===== src/rtl/ex_muldiv.sv =====
// Iterative radix-2 multiply/divide unit owning the HI/LO registers.
// Define MULDIV_FAST_MUL_EN to compute MULT/MULTU with a single-cycle multiplier.
module ex_muldiv #(
  parameter int unsigned XLEN = 32
) (
  input  logic            clk,
  input  logic            rst_n,
  input  logic            start,
  input  logic [1:0]      op,
  input  logic [XLEN-1:0] src_a,
  input  logic [XLEN-1:0] src_b,
  input  logic            hi_wr,
  input  logic            lo_wr,
  input  logic [XLEN-1:0] wdata,
  input  logic            rd_hilo,
  input  logic            flush,
  output logic            busy,
  output logic            stall,
  output logic            done,
  output logic [XLEN-1:0] hi,
  output logic [XLEN-1:0] lo
);

  localparam int unsigned    CntW    = $clog2(XLEN);
  localparam logic [CntW-1:0] CntLast = CntW'(XLEN - 1);

  typedef enum logic [1:0] {StIdle, StCalc, StFix} state_e;

  state_e              state_q, state_d;
  logic                is_div_q, is_div_d;
  logic                sign_a_q, sign_a_d;
  logic                sign_b_q, sign_b_d;
  logic [XLEN-1:0]     a_q, a_d;
  logic [XLEN-1:0]     b_q, b_d;
  logic [CntW-1:0]     cnt_q, cnt_d;
  logic [2*XLEN-1:0]   acc_q, acc_d;
  logic [XLEN-1:0]     hi_q, hi_d;
  logic [XLEN-1:0]     lo_q, lo_d;
  logic                done_q, done_d;

  // Operand conditioning at start: unsigned ops never carry a sign.
  logic            sign_a_in, sign_b_in;
  logic [XLEN-1:0] abs_a, abs_b;
  assign sign_a_in = ~op[0] & src_a[XLEN-1];
  assign sign_b_in = ~op[0] & src_b[XLEN-1];
  assign abs_a     = sign_a_in ? -src_a : src_a;
  assign abs_b     = sign_b_in ? -src_b : src_b;

`ifdef MULDIV_FAST_MUL_EN
  localparam bit FastMul = 1'b1;
  logic [2*XLEN-1:0] fast_prod;
  assign fast_prod = {{XLEN{sign_a_in}}, src_a} * {{XLEN{sign_b_in}}, src_b};
`else
  localparam bit FastMul = 1'b0;
  logic [2*XLEN-1:0] fast_prod;
  assign fast_prod = '0;
`endif

  // Shift-add multiply: acc = {partial product, remaining multiplier bits}.
  logic [XLEN-1:0]   mul_add;
  logic [XLEN:0]     mul_sum;
  logic [2*XLEN-1:0] mul_step;
  assign mul_add  = acc_q[0] ? a_q : '0;
  assign mul_sum  = {1'b0, acc_q[2*XLEN-1:XLEN]} + {1'b0, mul_add};
  assign mul_step = {mul_sum, acc_q[XLEN-1:1]};

  // Restoring divide: acc = {partial remainder, dividend/quotient bits}.
  logic [XLEN:0]     div_trial;
  logic [2*XLEN-1:0] div_step;
  assign div_trial = acc_q[2*XLEN-1:XLEN-1] - {1'b0, b_q};
  assign div_step  = div_trial[XLEN] ? {acc_q[2*XLEN-2:0], 1'b0}
                                     : {div_trial[XLEN-1:0], acc_q[XLEN-2:0], 1'b1};

  logic [2*XLEN-1:0] prod_fix;
  logic [XLEN-1:0]   quo_fix, rem_fix, raw_a;
  assign prod_fix = (sign_a_q ^ sign_b_q) ? -acc_q : acc_q;
  assign quo_fix  = (sign_a_q ^ sign_b_q) ? -acc_q[XLEN-1:0] : acc_q[XLEN-1:0];
  assign rem_fix  = sign_a_q ? -acc_q[2*XLEN-1:XLEN] : acc_q[2*XLEN-1:XLEN];
  assign raw_a    = sign_a_q ? -a_q : a_q;

  always_comb begin
    state_d  = state_q;
    is_div_d = is_div_q;
    sign_a_d = sign_a_q;
    sign_b_d = sign_b_q;
    a_d      = a_q;
    b_d      = b_q;
    cnt_d    = cnt_q;
    acc_d    = acc_q;
    hi_d     = hi_q;
    lo_d     = lo_q;
    done_d   = 1'b0;
    case (state_q)
      StIdle: begin
        if (start) begin
          if (FastMul && !op[1]) begin
            {hi_d, lo_d} = fast_prod;
            done_d       = 1'b1;
          end else begin
            is_div_d = op[1];
            sign_a_d = sign_a_in;
            sign_b_d = sign_b_in;
            a_d      = abs_a;
            b_d      = abs_b;
            cnt_d    = '0;
            acc_d    = {{XLEN{1'b0}}, op[1] ? abs_a : abs_b};
            state_d  = StCalc;
          end
        end else begin
          if (hi_wr) hi_d = wdata;
          if (lo_wr) lo_d = wdata;
        end
      end
      StCalc: begin
        acc_d = is_div_q ? div_step : mul_step;
        cnt_d = cnt_q + 1'b1;
        if (cnt_q == CntLast) state_d = StFix;
      end
      StFix: begin
        if (!is_div_q) begin
          {hi_d, lo_d} = prod_fix;
        end else if (b_q == '0) begin
          lo_d = '1;
          hi_d = raw_a;
        end else begin
          lo_d = quo_fix;
          hi_d = rem_fix;
        end
        done_d  = 1'b1;
        state_d = StIdle;
      end
      default: state_d = StIdle;
    endcase
    // A flushed instruction leaves no architectural trace.
    if (flush) begin
      state_d = StIdle;
      hi_d    = hi_q;
      lo_d    = lo_q;
      done_d  = 1'b0;
    end
  end

  always_ff @(posedge clk or negedge rst_n) begin
    if (!rst_n) begin
      state_q  <= StIdle;
      is_div_q <= 1'b0;
      sign_a_q <= 1'b0;
      sign_b_q <= 1'b0;
      a_q      <= '0;
      b_q      <= '0;
      cnt_q    <= '0;
      acc_q    <= '0;
      hi_q     <= '0;
      lo_q     <= '0;
      done_q   <= 1'b0;
    end else begin
      state_q  <= state_d;
      is_div_q <= is_div_d;
      sign_a_q <= sign_a_d;
      sign_b_q <= sign_b_d;
      a_q      <= a_d;
      b_q      <= b_d;
      cnt_q    <= cnt_d;
      acc_q    <= acc_d;
      hi_q     <= hi_d;
      lo_q     <= lo_d;
      done_q   <= done_d;
    end
  end

  assign busy  = (state_q != StIdle);
  assign stall = busy & (start | rd_hilo | hi_wr | lo_wr);
  assign done  = done_q;
  assign hi    = hi_q;
  assign lo    = lo_q;

endmodule


===== config.mk =====
export PLATFORM = ihp-sg13g2
export DESIGN_NAME = ex_muldiv
export DESIGN_NICKNAME = d
export VERILOG_FILES = /design/src/rtl/ex_muldiv.sv
export SDC_FILE = /design/constraint.sdc
export NUM_CORES = 1
export LEC_CHECK = 0
export BUFFER_PORTS_ARGS = -buffer_cell sg13g2_buf_2
export CORE_MARGIN = 24
export CORE_UTILIZATION = 50
export CTS_CLUSTER_SIZE = 6
export DETAILED_ROUTE_END_ITERATION = 8
export PLACE_DENSITY = 0.67
export SLEW_MARGIN = 20
export SYNTH_ARGS = -nofsm -noshare
export SYNTH_HDL_FRONTEND = slang
export SYNTH_SLANG_ARGS = --single-unit

===== constraint.sdc =====
create_clock -name clk -period 5.9 [get_ports clk]
set_clock_uncertainty 0.2 [all_clocks]
set_input_delay 0.59 -clock clk [delete_from_list [all_inputs] [get_ports clk]]
set_output_delay 0.59 -clock clk [all_outputs]
set_load 0.02 [all_outputs]

# Word level (Yosys, flattened, before mapping)
# Index checks and enable logic that the tools add are counted.
totals:
  ff_bits: 203
  input_bits: 105
  output_inout_bits: 67
classes:
  add_sub_neg: 9
  n_eq_ne: 9
  muxes: 30
  n_bitwise: 9
  reduce_logical: 10
op_table:
  columns: ["cell", "count"]
  rows:
  - ["two-way mux 32 bit", 15]
  - ["two-way mux 64 bit", 4]
  - ["negation 32 bit", 5]
  - ["one-hot mux 32 bit (2 select lines)", 2]
  - ["one-hot mux 64 bit (2 select lines)", 1]
  - ["negation 64 bit", 1]
  - ["adder 32 x 32 -> 33 bit", 1]
  - ["subtractor 33 x 32 -> 33 bit", 1]
  - ["logical NOT 32 bit", 1]
  - ["one-hot mux 5 bit (2 select lines)", 1]
  - ["!= test 2 bit (second input constant)", 4]
  - ["AND reduction 4 bit", 2]
  - ["two-way mux 2 bit", 3]
  - ["!= test 3 bit (second input constant)", 2]
  - ["AND reduction 2 bit", 3]
  - ["nonzero test 2 bit", 3]
  - ["adder 5 x 1 -> 5 bit (second input constant)", 1]
  - ["== test 5 bit (second input constant)", 1]
  - ["two-way mux 5 bit", 1]
  - ["one-hot mux 2 bit (2 select lines)", 1]
  - ["bitwise AND 1 bit", 3]
  - ["OR 1 bit", 3]
  - ["== test 2 x 1 -> 1 bit (second input constant)", 1]
  - ["== test 2 bit (second input constant)", 1]
  - ["4 further kinds", 6]

# Longest topological paths before layout
# Gate-level depths: netlist (run 1).
depth:
  word_depth: 6
  ltp_mapped: 23

# Least setup slack after synthesis (run 1)
# No wires, ideal clock.
synth_path:
  kind: "in2reg"
  start: "input port src_a[0]"
  end: "register acc_q[30]"
  setup_time_ps: 118
  t_arrival_ps: 2885
  setup_slack_ps: 2697
  stages: 22
  n_path_buf: 5
  cell_sequence: "buf_2 nor4_2 and4_1 buf_2 and4_1 buf_2 nand3b_1 buf_4 nor4_2 and2_1 nand2b_1 or2_1 buf_2 or4_1 nor2_2 nand2b_1 nor3_1 nor2_1 xnor2_1 mux2_1 o21ai_1 mux2_1"
synth_between:
  elab_chain_cells: 5
synth_rtl:
  columns: ["item", "line", "rtl"]
  rows:
  - ["from (decl)", "10", "input logic [XLEN-1:0] src_a,"]
  - ["negation 32 bit", "46", "assign abs_a = sign_a_in ? -src_a : src_a;"]
  - ["two-way mux 32 bit", "46", null]
  - ["two-way mux 32 bit", "106", "acc_d = {{XLEN{1'b0}}, op[1] ? abs_a : abs_b};"]
  - ["two-way mux 64 bit", "95", "if (start) begin"]
  - ["one-hot mux 64 bit (2 select lines)", "93", "case (state_q)"]
  - ["to (signal assigned)", "152", "acc_q <= '0;"]
  - ["to (signal assigned)", "164", "acc_q <= acc_d;"]
  - ["to (decl)", "36", "logic [2*XLEN-1:0] acc_q, acc_d;"]
# Every way passes these cells. The select of a mux whose other input is x is not followed.
# A chain may end at the register's enable or synchronous reset.

# Final worst setup path (run 1)
layout_path:
  start: "register acc_q[31]"
  end: "register acc_q[45]"
layout_between:
  elab_chain_cells: 4
layout_rtl:
  columns: ["item", "line", "rtl"]
  rows:
  - ["subtractor 33 x 32 -> 33 bit", "70", "assign div_trial = acc_q[2*XLEN-1:XLEN-1] - {1'b0, b_q};"]
  - ["two-way mux 64 bit", "71", "assign div_step = div_trial[XLEN] ? {acc_q[2*XLEN-2:0], 1'b0}"]
  - ["two-way mux 64 bit", "115", "acc_d = is_div_q ? div_step : mul_step;"]
  - ["one-hot mux 64 bit (2 select lines)", "93", null]
# Every way passes these cells.

==> results.cfg, run 1 <==
[pwr]
p_per_area_nw_per_um2 = 174
power.ir.vdd_worst_mv = 4.23
static-leakage-power_nw = 2020
power.switching_w = 0.00206
p_comb_frac = 0.345
power.share.sequential = 0.396
power_frac_clock = 0.259
cellInternalPower_w = 0.00412
power.share.switching = 0.333

[job]
maxCapViolCount = 0

[detailed_routing]
drt_first_iter_violations = 1778
routed-via-count = 18732
total_wire_length_um = 90300
detail_route.vias_per_cell = 6.91
postRouteAntennaNets = 0
drt-pass1-iter-count = 5
drt-wirelength-per-cell_um = 33.3
drt_drc = 0

[clock_network]
clk_root_buffer_cell = sg13g2_buf_8
tritoncts = built
postCtsResizedCells = 0
cts-buffers-inserted = 43
cts.sinks = 203
ctsHtreeMaxLevel = 3
cts.hold.buffers_added = 0
post-cts-setup-buffer-count = 0
worstSkewPairLatency_ns = 0.32
cts.path.max_buffers = 3
clkTransAtPathRegs_ns = 0.03

[global_routing]
via_count_of_the_first_global_routing_pass = 18027
groute.usage.overall = 0.123
globalRouteOverflowTotal = 0
global_route_track_usage_on_metal2 = 0.290
grt.metal4_usage = 0.00393
groute.layer.metal3.usage = 0.207
grt_start_max_net_pins = 9
global_route.peak_usage_layer = Metal2
grt_antenna_before_repair = 0
grt_pass1_wl_um = 133000

[timing]
drv_slew = 0
finalCritPeriodShare = 0.649
final_period_minus_worst_setup_slack_ns = 3.83
setup_viol = 0
worst-slew-pin-transition_ns = 0.663
report.final.hold_viol_count = 0
fanout_violations = 0
clock.fmax_ghz = 0.261
max-slew-margin-rel = 0.736
rsz0062_at_grt = false
timing.setup.tns_ns = 0

[critical_path]
critical_path.n_buffers_inverters = 3
slowest_stage = sg13g2_a221oi_1
timing.critical_path.max_delay_family = compound AO/OA/AOI/OAI gates
cp.required_ns = 5.88
worstPathCellList = nand2b_1, o21ai_1, a22oi_1, a21oi_1, nor3_1, o21ai_1, a221oi_1, o21ai_1, nand3_1, a221oi_1, nand3b_1, and4_1, nand2_2, buf_1, buf_1, buf_1, nand2_1, xor2_1, a21o_1, o21ai_1
setup.worst_path.end_class = flop
setup.worst_path.class = reg2reg
startpoint_type = flop
worst-path-max-fanout = 8
worst_ep_arrival_time_ns = 3.81
max_stage_delay_ns = 0.34
crit_top_cell = sg13g2_o21ai_1

[logic_synthesis]
synth.yosys.seq_area_share = 0.301
post_synthesis_sequential_element_count = 203
ys_types = 38
netlist.top_cell.by_area = sg13g2_dfrbpq_1
netlist_instances = 2579
yosys_warnings = 1
synth_fp_nets = 2684
syn-cell-area_sq_um = 33000
mean_area_per_synthesized_cell_sq_um = 12.8
synth_ff_type = sg13g2_dfrbpq_1
synth.area.top_cells = sg13g2_dfrbpq_1 30%, sg13g2_o21ai_1 9.2%, sg13g2_xnor2_1 8.7%
post-synth-top-area-fraction = 0.301

[finish]
design.final.nets = 2810
layout-drive-gt1-share = 0.0930
flow.area_growth_from_synthesis_pct = 7.59
diode_count = 0
final_core_occ = 0.547
final_common_cell = sg13g2_nand2_1
layout.cells.most_common_list = 349 x sg13g2_nand2_1, 334 x sg13g2_o21ai_1, 254 x sg13g2_buf_1

[die]
die_y_um = 305
chip_width_um = 305
tapcell.inserted = 0
initial_core_util = 0.508
number_of_top_level_design_ports = 172
die_area_sq_um = 93100
core_sq_um = 65000
fp-row-count = 67

[place]
placement.io_buffers = 171
gp_congestion = 0.567
place_hpwl_um = 75100

[outcome]
outcome = complete, no violations

[worst_hold_path]
path_category_of_the_worst_min_delay_check = reg2reg
## cells in the mapped netlist (6+ instances only)
library cell     instances
sg13g2_o21ai_1         334
sg13g2_nor2_1          174
sg13g2_nand3b_1         13
sg13g2_and2_1           40
sg13g2_or4_1            10
sg13g2_buf_1           271
sg13g2_buf_4            25
sg13g2_nor4_2           11
sg13g2_and3_1            9
sg13g2_dfrbpq_1        203
sg13g2_a21oi_1         188
sg13g2_xnor2_1         198
sg13g2_or2_1            31
sg13g2_buf_8             8
sg13g2_inv_1           105
sg13g2_nand2_1         349
sg13g2_nand2b_1         47
sg13g2_a21o_1           56
sg13g2_xor2_1           86
sg13g2_mux2_1           39
sg13g2_a221oi_1         61
sg13g2_buf_2            40
sg13g2_nor2b_1          33
sg13g2_a22oi_1          58
sg13g2_nand4_1          20
sg13g2_nand3_1          45
sg13g2_nor3_2            6
sg13g2_nor4_1           25
sg13g2_or3_1            17
sg13g2_and4_1            6
sg13g2_nor3_1           56
## sequential cells by signal, indices dropped and copies added, names as in the netlist
| register | flops |
|---|---|
| a_q | 32 |
| acc_q | 64 |
| cnt_q | 5 |
| sign_b_q | 1 |
| sign_a_q | 1 |
| b_q | 32 |
| done | 1 |
| is_div_q | 1 |
| hi | 32 |
| state_q | 2 |
| lo | 32 |
## kinds of logic after synthesis
logic type | synth area share
DFF | 0.301
buffers and inverters | 0.106
xor gates and xnor gates | 0.125
muxes | 0.0214
AOI/OAI and AO/OA | 0.212
and+or+nand+nor | 0.235
## path summary, 6_finish.rpt
check	start	end	slack [ns]	depth (start not counted)
max	acc_q[31]	acc_q[45]	2.07	20
min	hi[29]	hi[29]	0.08	2
max reg2reg	acc_q[31]	acc_q[45]	2.07	20
min reg2reg	hi[29]	hi[29]	0.08	2
max in group asynchronous	rst_n	acc_q[48]	3.59	7
min in group asynchronous	rst_n	lo[26]	0.34	1
## layer usage
layer | vias up | routed length [um]
Metal2 | 8840 | 42200
Metal4 | 14 | 5660
Metal3 | 857 | 42300
Metal1 | 9021 | -
Metal5 | - | 125
## worst reg2reg max path: cells and delay by family, from the launching register on
family	cells	stage delay [ns]
DFF	1	0.26
buffers and inverters	3	0.51
AOI/OAI and AO/OA	9	1.77
xor gates and xnor gates	1	0.11
and+or+nand+nor	7	0.88
## stage by stage
step	power [W]	cells	hold slack, ns	worst slack [ns]	area [sq um]
3_3_place_gp	0.00450	2660	0.0704	2.31	33500
3_5_place_dp	0.00454	2660	0.0747	2.23	33500
2_1_floorplan	0.00401	2579	0.0685	2.70	33000
4_1_cts	0.00614	2710	0.0817	2.20	35600
5_1_grt	0.00646	2710	0.0989	1.81	35600
6_report	0.00619	2710	0.0818	2.07	35600
## layout make-up
type,count,area [sq um]
clock buffers,49,2030
clock inverters,1,5.44
multi-input cells,1925,19600
inverters,106,582
fillers,3798,29500
flip-flops and latches,203,9940
repair buffers,426,3400
## power groups by stage
| stage | logic, W | registers [W] | clock network, W |
|---|---|---|---|
| 2_1_floorplan | 0.00169 | 0.00232 | 0 |
| 3_3_place_gp | 0.00205 | 0.00245 | 0 |
| 3_5_place_dp | 0.00208 | 0.00246 | 0 |
| 4_1_cts | 0.00209 | 0.00245 | 0.00160 |
| 5_1_grt | 0.00233 | 0.00248 | 0.00165 |
| 6_report | 0.00213 | 0.00245 | 0.00160 |
No activity file was read; power rests on OpenSTA's default activity.
==> inputs of run 2 (changes only) <==
clock period = 3.9 ns   (was 5.9 ns; I/O delays follow)
==> run 2 against run 1 <==
Compared with the run above:
- first-iteration DRC count down 19%
- cell count up 0.77%
- design area up 0.47%
- sequential power up 51%
- flip-flop and latch count unchanged
- largest cell class unchanged
- critical path depth down 1
- count of clock-buffer cells in the layout unchanged
- core utilization up 0.26 points
- combinational power up 52%
- worst setup slack worse by 1.8 ns
- critical path type unchanged
- power up 51%
- sequential share of layout area down 0.13 points
==> results.cfg, run 2 (synthesis results as in run 1) <==
[timing]
timing.setup.tns_ns = 0
drv_slew = 0
final_period_minus_worst_setup_slack_ns = 3.64
clock.fmax_ghz = 0.275
fin_hold_ws_ns = 0.0415
rsz0062_at_grt = false
setup_viol = 0
fanout_violations = 0
worst-slew-pin-transition_ns = 0.753
finalCritPeriodShare = 0.933
max-slew-margin-rel = 0.700
report.final.hold_viol_count = 0

[detailed_routing]
drt_first_iter_violations = 1449
total_wire_length_um = 90300
drt-wirelength-per-cell_um = 33.1
postRouteAntennaNets = 0
drt-pass1-iter-count = 5
detail_route.vias_per_cell = 6.78
routed-via-count = 18514
drt_drc = 0

[critical_path]
critical_path.n_buffers_inverters = 2
rr_startpoint = acc_q[0]
max_stage_delay_ns = 0.32
setup.worst_path.end_class = flop
setup.worst_path.class = reg2reg
worst-path-max-fanout = 8
timing.reg2reg.worst_path_depth = 19
regToRegEndpoint = acc_q[63]
worstPathCellList = buf_1, buf_1, nand3_1, nand3_1, o21ai_1, a221oi_1, nand2b_1, nand4_1, a221oi_1, or4_1, nand4_1, nand4_1, a22oi_1, nor3_2, a21oi_2, nor3_2, a21oi_2, o21ai_1, nand3_1
timing.critical_path.max_delay_family = simple AND/OR/NAND/NOR gates
worst_ep_arrival_time_ns = 3.61
cp.required_ns = 3.88
startpoint_type = flop
slowest_stage = sg13g2_dfrbpq_1
reg2reg_setup_slack_ns = 0.26

[die]
die_area_sq_um = 93100
tapcell.inserted = 0
chip_width_um = 305
fp-row-count = 67
die_y_um = 305
core_sq_um = 65000
initial_core_util = 0.508
number_of_top_level_design_ports = 172

[job]
maxCapViolCount = 0

[place]
place_hpwl_um = 75300
gp_congestion = 0.570
post-place-cells = 2677
placement.io_buffers = 171

[pwr]
static-leakage-power_nw = 2020
p_per_area_nw_per_um2 = 262
power.ir.vdd_worst_mv = 7.33

[clock_network]
clk_root_buffer_cell = sg13g2_buf_8
cts.path.max_buffers = 3
worstSkewPairLatency_ns = 0.32
postCtsResizedCells = 0
tritoncts = built
clkTransAtPathRegs_ns = 0.02
cts.sinks = 203
cts-buffers-inserted = 43
ctsHtreeMaxLevel = 3

[worst_hold_path]
worst_hold_startpoint = flush
hold_path_depth = 2
worst_hold_path.endpoint = state_q[0]
path_category_of_the_worst_min_delay_check = in2reg

[global_routing]
grt_antenna_before_repair = 0
via_count_of_the_first_global_routing_pass = 17911
globalRouteOverflowTotal = 0
groute.usage.overall = 0.123
grt_start_max_net_pins = 9
grt_pass1_wl_um = 133000

[outcome]
outcome = complete, no violations

[finish]
final_common_cell = sg13g2_nand2_1
registers.top_by_ff_count = acc_q
largest_register_ffs = 64
design.final.nets = 2831
finalNonFillerCells = 2731
diode_count = 0
layout-drive-gt1-share = 0.0941
layout.cells.most_common_list = 349 x sg13g2_nand2_1, 334 x sg13g2_o21ai_1, 270 x sg13g2_buf_1
flow.area_growth_from_synthesis_pct = 8.10
## run 2: per-stage QoR
stage | total power, W | setup slack, ns | utilization | area [sq um]
floorplan | 0.00606 | 0.897 | - | 33000
global placement | 0.00682 | 0.433 | 0.518 | 33700
detailed placement | 0.00688 | 0.305 | 0.518 | 33700
CTS | 0.00929 | 0.275 | 0.549 | 35700
global route | 0.00978 | 0.0306 | 0.549 | 35700
finish | 0.00937 | 0.262 | 0.549 | 35700
## run 2: timing repair
item	in CTS	in global routing
hold endpoints to repair	0	0
setup buffers	0	4
endpoints found under the setup margin	0	6
hold buffers	0	0
## run 2: worst reg2reg max path, stage delays in order (launching register included)
cell             delay (ns)
sg13g2_dfrbpq_1        0.32
sg13g2_buf_1           0.20
sg13g2_buf_1           0.19
sg13g2_nand3_1         0.13
sg13g2_nand3_1         0.10
sg13g2_o21ai_1         0.10
sg13g2_a221oi_1        0.23
sg13g2_nand2b_1        0.15
sg13g2_nand4_1         0.19
sg13g2_a221oi_1        0.21
sg13g2_or4_1           0.19
sg13g2_nand4_1         0.18
sg13g2_nand4_1         0.15
sg13g2_a22oi_1         0.11
sg13g2_nor3_2          0.31
sg13g2_a21oi_2         0.09
sg13g2_nor3_2          0.18
sg13g2_a21oi_2         0.09
sg13g2_o21ai_1         0.11
sg13g2_nand3_1         0.09
## run 2: how the worst max path moves through the flow
stage | start | endpoint | slack, ns | cells after the start
3_3_place_gp | acc_q[32] | acc_q[43] | 0.43 | 19
4_1_cts | acc_q[32] | acc_q[48] | 0.27 | 19
6_report | acc_q[0] | acc_q[63] | 0.26 | 19
2_1_floorplan | src_a[0] | acc_q[30] | 0.90 | 22
5_1_grt | acc_q[0] | acc_q[63] | 0.03 | 19
3_5_place_dp | acc_q[32] | acc_q[48] | 0.31 | 19
## run 2: final cells by class
type                            count  area (sq um)
Clock buffer                       49          2030
Inverter                          106           582
Clock inverter                      1          5.44
Fill cell                        3737         29300
Timing Repair Buffer              447          3570
Multi-Input combinational cell   1925         19600
Sequential cell                   203          9940
## run 2: per-layer routing
metal	part of all wire	routed length (um)	GRT usage	up-vias
Metal3	0.47	42400	0.209	720
Metal4	0.055	4960	0.00402	18
Metal1	-	-	-	9065
Metal2	0.47	42700	0.287	8711
Metal5	0.0030	267	0.000477	-
## run 2: power breakdown
| group | switching [W] | internal [W] | total (W) |
|---|---|---|---|
| registers | 0.000362 | 0.00335 | 0.00371 |
| logic | 0.00198 | 0.00126 | 0.00323 |
| clock network | 0.000769 | 0.00165 | 0.00242 |
==> inputs of run 3 (changes only) <==
ABC_CLOCK_PERIOD_IN_PS = 3600   (was default)
CORE_MARGIN = 35   (was 24)
clock period = 3.6 ns   (was 3.9 ns; I/O delays follow)
==> run 3 against run 2 <==
Compared with the run above:
- worst hold slack improved by 0.036 ns
- power rose by 8.9%
- sequential power increased by 8.6%
- first-iteration DRC count is 0.62% higher
- core utilization increased by 0.38 points
- cell count grew 1.1%
- maximum frequency up 6.9%
- count of clock-buffer cells in the layout stayed put
- combinational power grew 10%
- critical endpoint is now hi[22]
- largest cell class unchanged
==> results.cfg, run 3 (synthesis results as in run 1) <==
[outcome]
outcome = complete, no violations

[finish]
design.final.nets = 2860
layout-drive-gt1-share = 0.0949
largest_register_ffs = 64
flow.area_growth_from_synthesis_pct = 8.85
multi_input_area_sq_um = 19600
filler_cell_count = 3728
area_taken_by_flip_flops_and_latches_sq_um = 9940
registers.top_by_ff_count = acc_q
layout.cells.most_common_list = 349 x sg13g2_nand2_1, 334 x sg13g2_o21ai_1, 294 x sg13g2_buf_1
finalNonFillerCells = 2760
final_common_cell = sg13g2_nand2_1
finalInstanceArea_sq_um = 36000
diode_count = 0

[detailed_routing]
routed-via-count = 19094
metal3WireLength_um = 43800
drt-wirelength-per-cell_um = 34.1
detail_route.vias_per_cell = 6.92
drt_first_iter_violations = 1458
drt-pass1-iter-count = 5
postRouteAntennaNets = 0
drt_drc = 0
wl_metal2_um = 43400
total_wire_length_um = 94100
routed-wl-metal4_um = 6620

[critical_path]
cp-startpoint = acc_q[1]
timing.critical_path.max_delay_family = simple AND/OR/NAND/NOR gates
rr_startpoint = acc_q[1]
startpoint_type = flop
worst-path-max-fanout = 7
cp.required_ns = 3.57
max_stage_delay_ns = 0.30
worst_ep_arrival_time_ns = 3.38
setup.worst_path.class = reg2reg
worstPathCellList = nor4_2, and4_1, and4_1, nand4_1, nand2b_2, nor4_2, nand2b_1, nor4_2, and2_1, nand2b_2, nor2_2, buf_1, a21oi_1, xnor2_1, a21oi_1, a21oi_1, o21ai_1
critical_path.n_buffers_inverters = 1
setup.worst_path.end_class = flop
slowest_stage = sg13g2_dfrbpq_1

[die]
die_y_um = 327
initial_core_util = 0.508
fp-row-count = 67
chip_width_um = 327
tapcell.inserted = 0
core_sq_um = 65000
number_of_top_level_design_ports = 172
die_area_sq_um = 107000

[timing]
worst-slew-pin-transition_ns = 0.748
final_period_minus_worst_setup_slack_ns = 3.40
finalCritPeriodShare = 0.945
drv_slew = 0
fanout_violations = 0
clock.fmax_ghz = 0.294
report.final.hold_viol_count = 0
setup_viol = 0
max-slew-margin-rel = 0.702
rsz0062_at_grt = true
timing.setup.tns_ns = 0
fin_hold_ws_ns = 0.0775

[clock_network]
cts.path.max_buffers = 3
clk_root_buffer_cell = sg13g2_buf_8
tritoncts = built
cts.sinks = 203
clkTransAtPathRegs_ns = 0.02
worstSkewPairLatency_ns = 0.32
cts-buffers-inserted = 43
ctsHtreeMaxLevel = 3

[global_routing]
grt_start_max_net_pins = 9
via_count_of_the_first_global_routing_pass = 18305
globalRouteOverflowTotal = 0
grt_pass1_wl_um = 138000
groute.usage.overall = 0.111
grt_antenna_before_repair = 0

[place]
place_hpwl_um = 78500
instance_area_after_placement_sq_um = 33800
gp_congestion = 0.560
post-place-cells = 2695
placement.io_buffers = 171

[worst_hold_path]
path_category_of_the_worst_min_delay_check = reg2reg
worst_hold_startpoint = lo[1]

[pwr]
static-leakage-power_nw = 2010
p_per_area_nw_per_um2 = 284
total_power_w = 0.0102
power.ir.vdd_worst_mv = 6.06

[job]
maxCapViolCount = 0
==> run 3: cell count changes in the layout (fill, tap and decap cells not counted), sizes merged <==
cell / before / now
dlygate4sd3: 0 / 1
buf: 496 / 524
==> run 3: where the power goes <==
part | internal, W | switching [W]
sequential | 0.00363 | 0.000399
clock | 0.00179 | 0.000827
combinational | 0.00140 | 0.00216
total | 0.00681 | 0.00339
==> run 3: worst paths after layout <==
| kind | to | slack (ns) | depth (start not counted) |
|---|---|---|---|
| setup / recovery | hi[22] | 0.20 | 17 |
| hold / removal | lo[1] | 0.08 | 2 |
| setup reg to reg | hi[22] | 0.20 | 17 |
| hold reg to reg | lo[1] | 0.08 | 2 |
| max in group asynchronous | hi[8] | 2.11 | 5 |
| min in group asynchronous | acc_q[17] | 0.35 | 2 |
==> run 3: worst reg2reg max path, stage by stage (launching register included) <==
cell and delay (ns):
sg13g2_dfrbpq_1 0.30, sg13g2_nor4_2 0.23, sg13g2_and4_1 0.28, sg13g2_and4_1 0.25, sg13g2_nand4_1 0.17, sg13g2_nand2b_2 0.16
sg13g2_nor4_2 0.15, sg13g2_nand2b_1 0.18, sg13g2_nor4_2 0.17, sg13g2_and2_1 0.15, sg13g2_nand2b_2 0.10, sg13g2_nor2_2 0.12
sg13g2_buf_1 0.18, sg13g2_a21oi_1 0.11, sg13g2_xnor2_1 0.12, sg13g2_a21oi_1 0.15, sg13g2_a21oi_1 0.16, sg13g2_o21ai_1 0.10
==> run 3: final cells by class <==
| class | instances | area share |
|---|---|---|
| multi-input cells | 1925 | 0.545 |
| flip-flops and latches | 203 | 0.276 |
| repair buffers | 476 | 0.106 |
| clock buffers | 49 | 0.0563 |
| inverters | 106 | 0.0162 |
| clock inverters | 1 | 0.000151 |
==> run 3: timing repair <==
action                     in CTS  in global routing
setup buffers                   0                 14
setup endpoints to repair       0                 32
gates resized for setup         0                  1
hold buffers                    1                  0
hold endpoints to repair        2                  0
==> run 3: through the flow <==
step | utilization | setup WS [ns]
2_1_floorplan | - | 0.627
3_3_place_gp | 0.520 | 0.301
3_5_place_dp | 0.520 | 0.255
4_1_cts | 0.551 | 0.216
5_1_grt | 0.553 | -0.00453
6_report | 0.553 | 0.198
==> run 3: routing by layer <==
metal,up-vias,share of wire,track usage
Metal5,-,0.0029,0.000445
Metal3,946,0.47,0.187
Metal4,22,0.070,0.00489
Metal1,9133,-,-
Metal2,8993,0.46,0.258
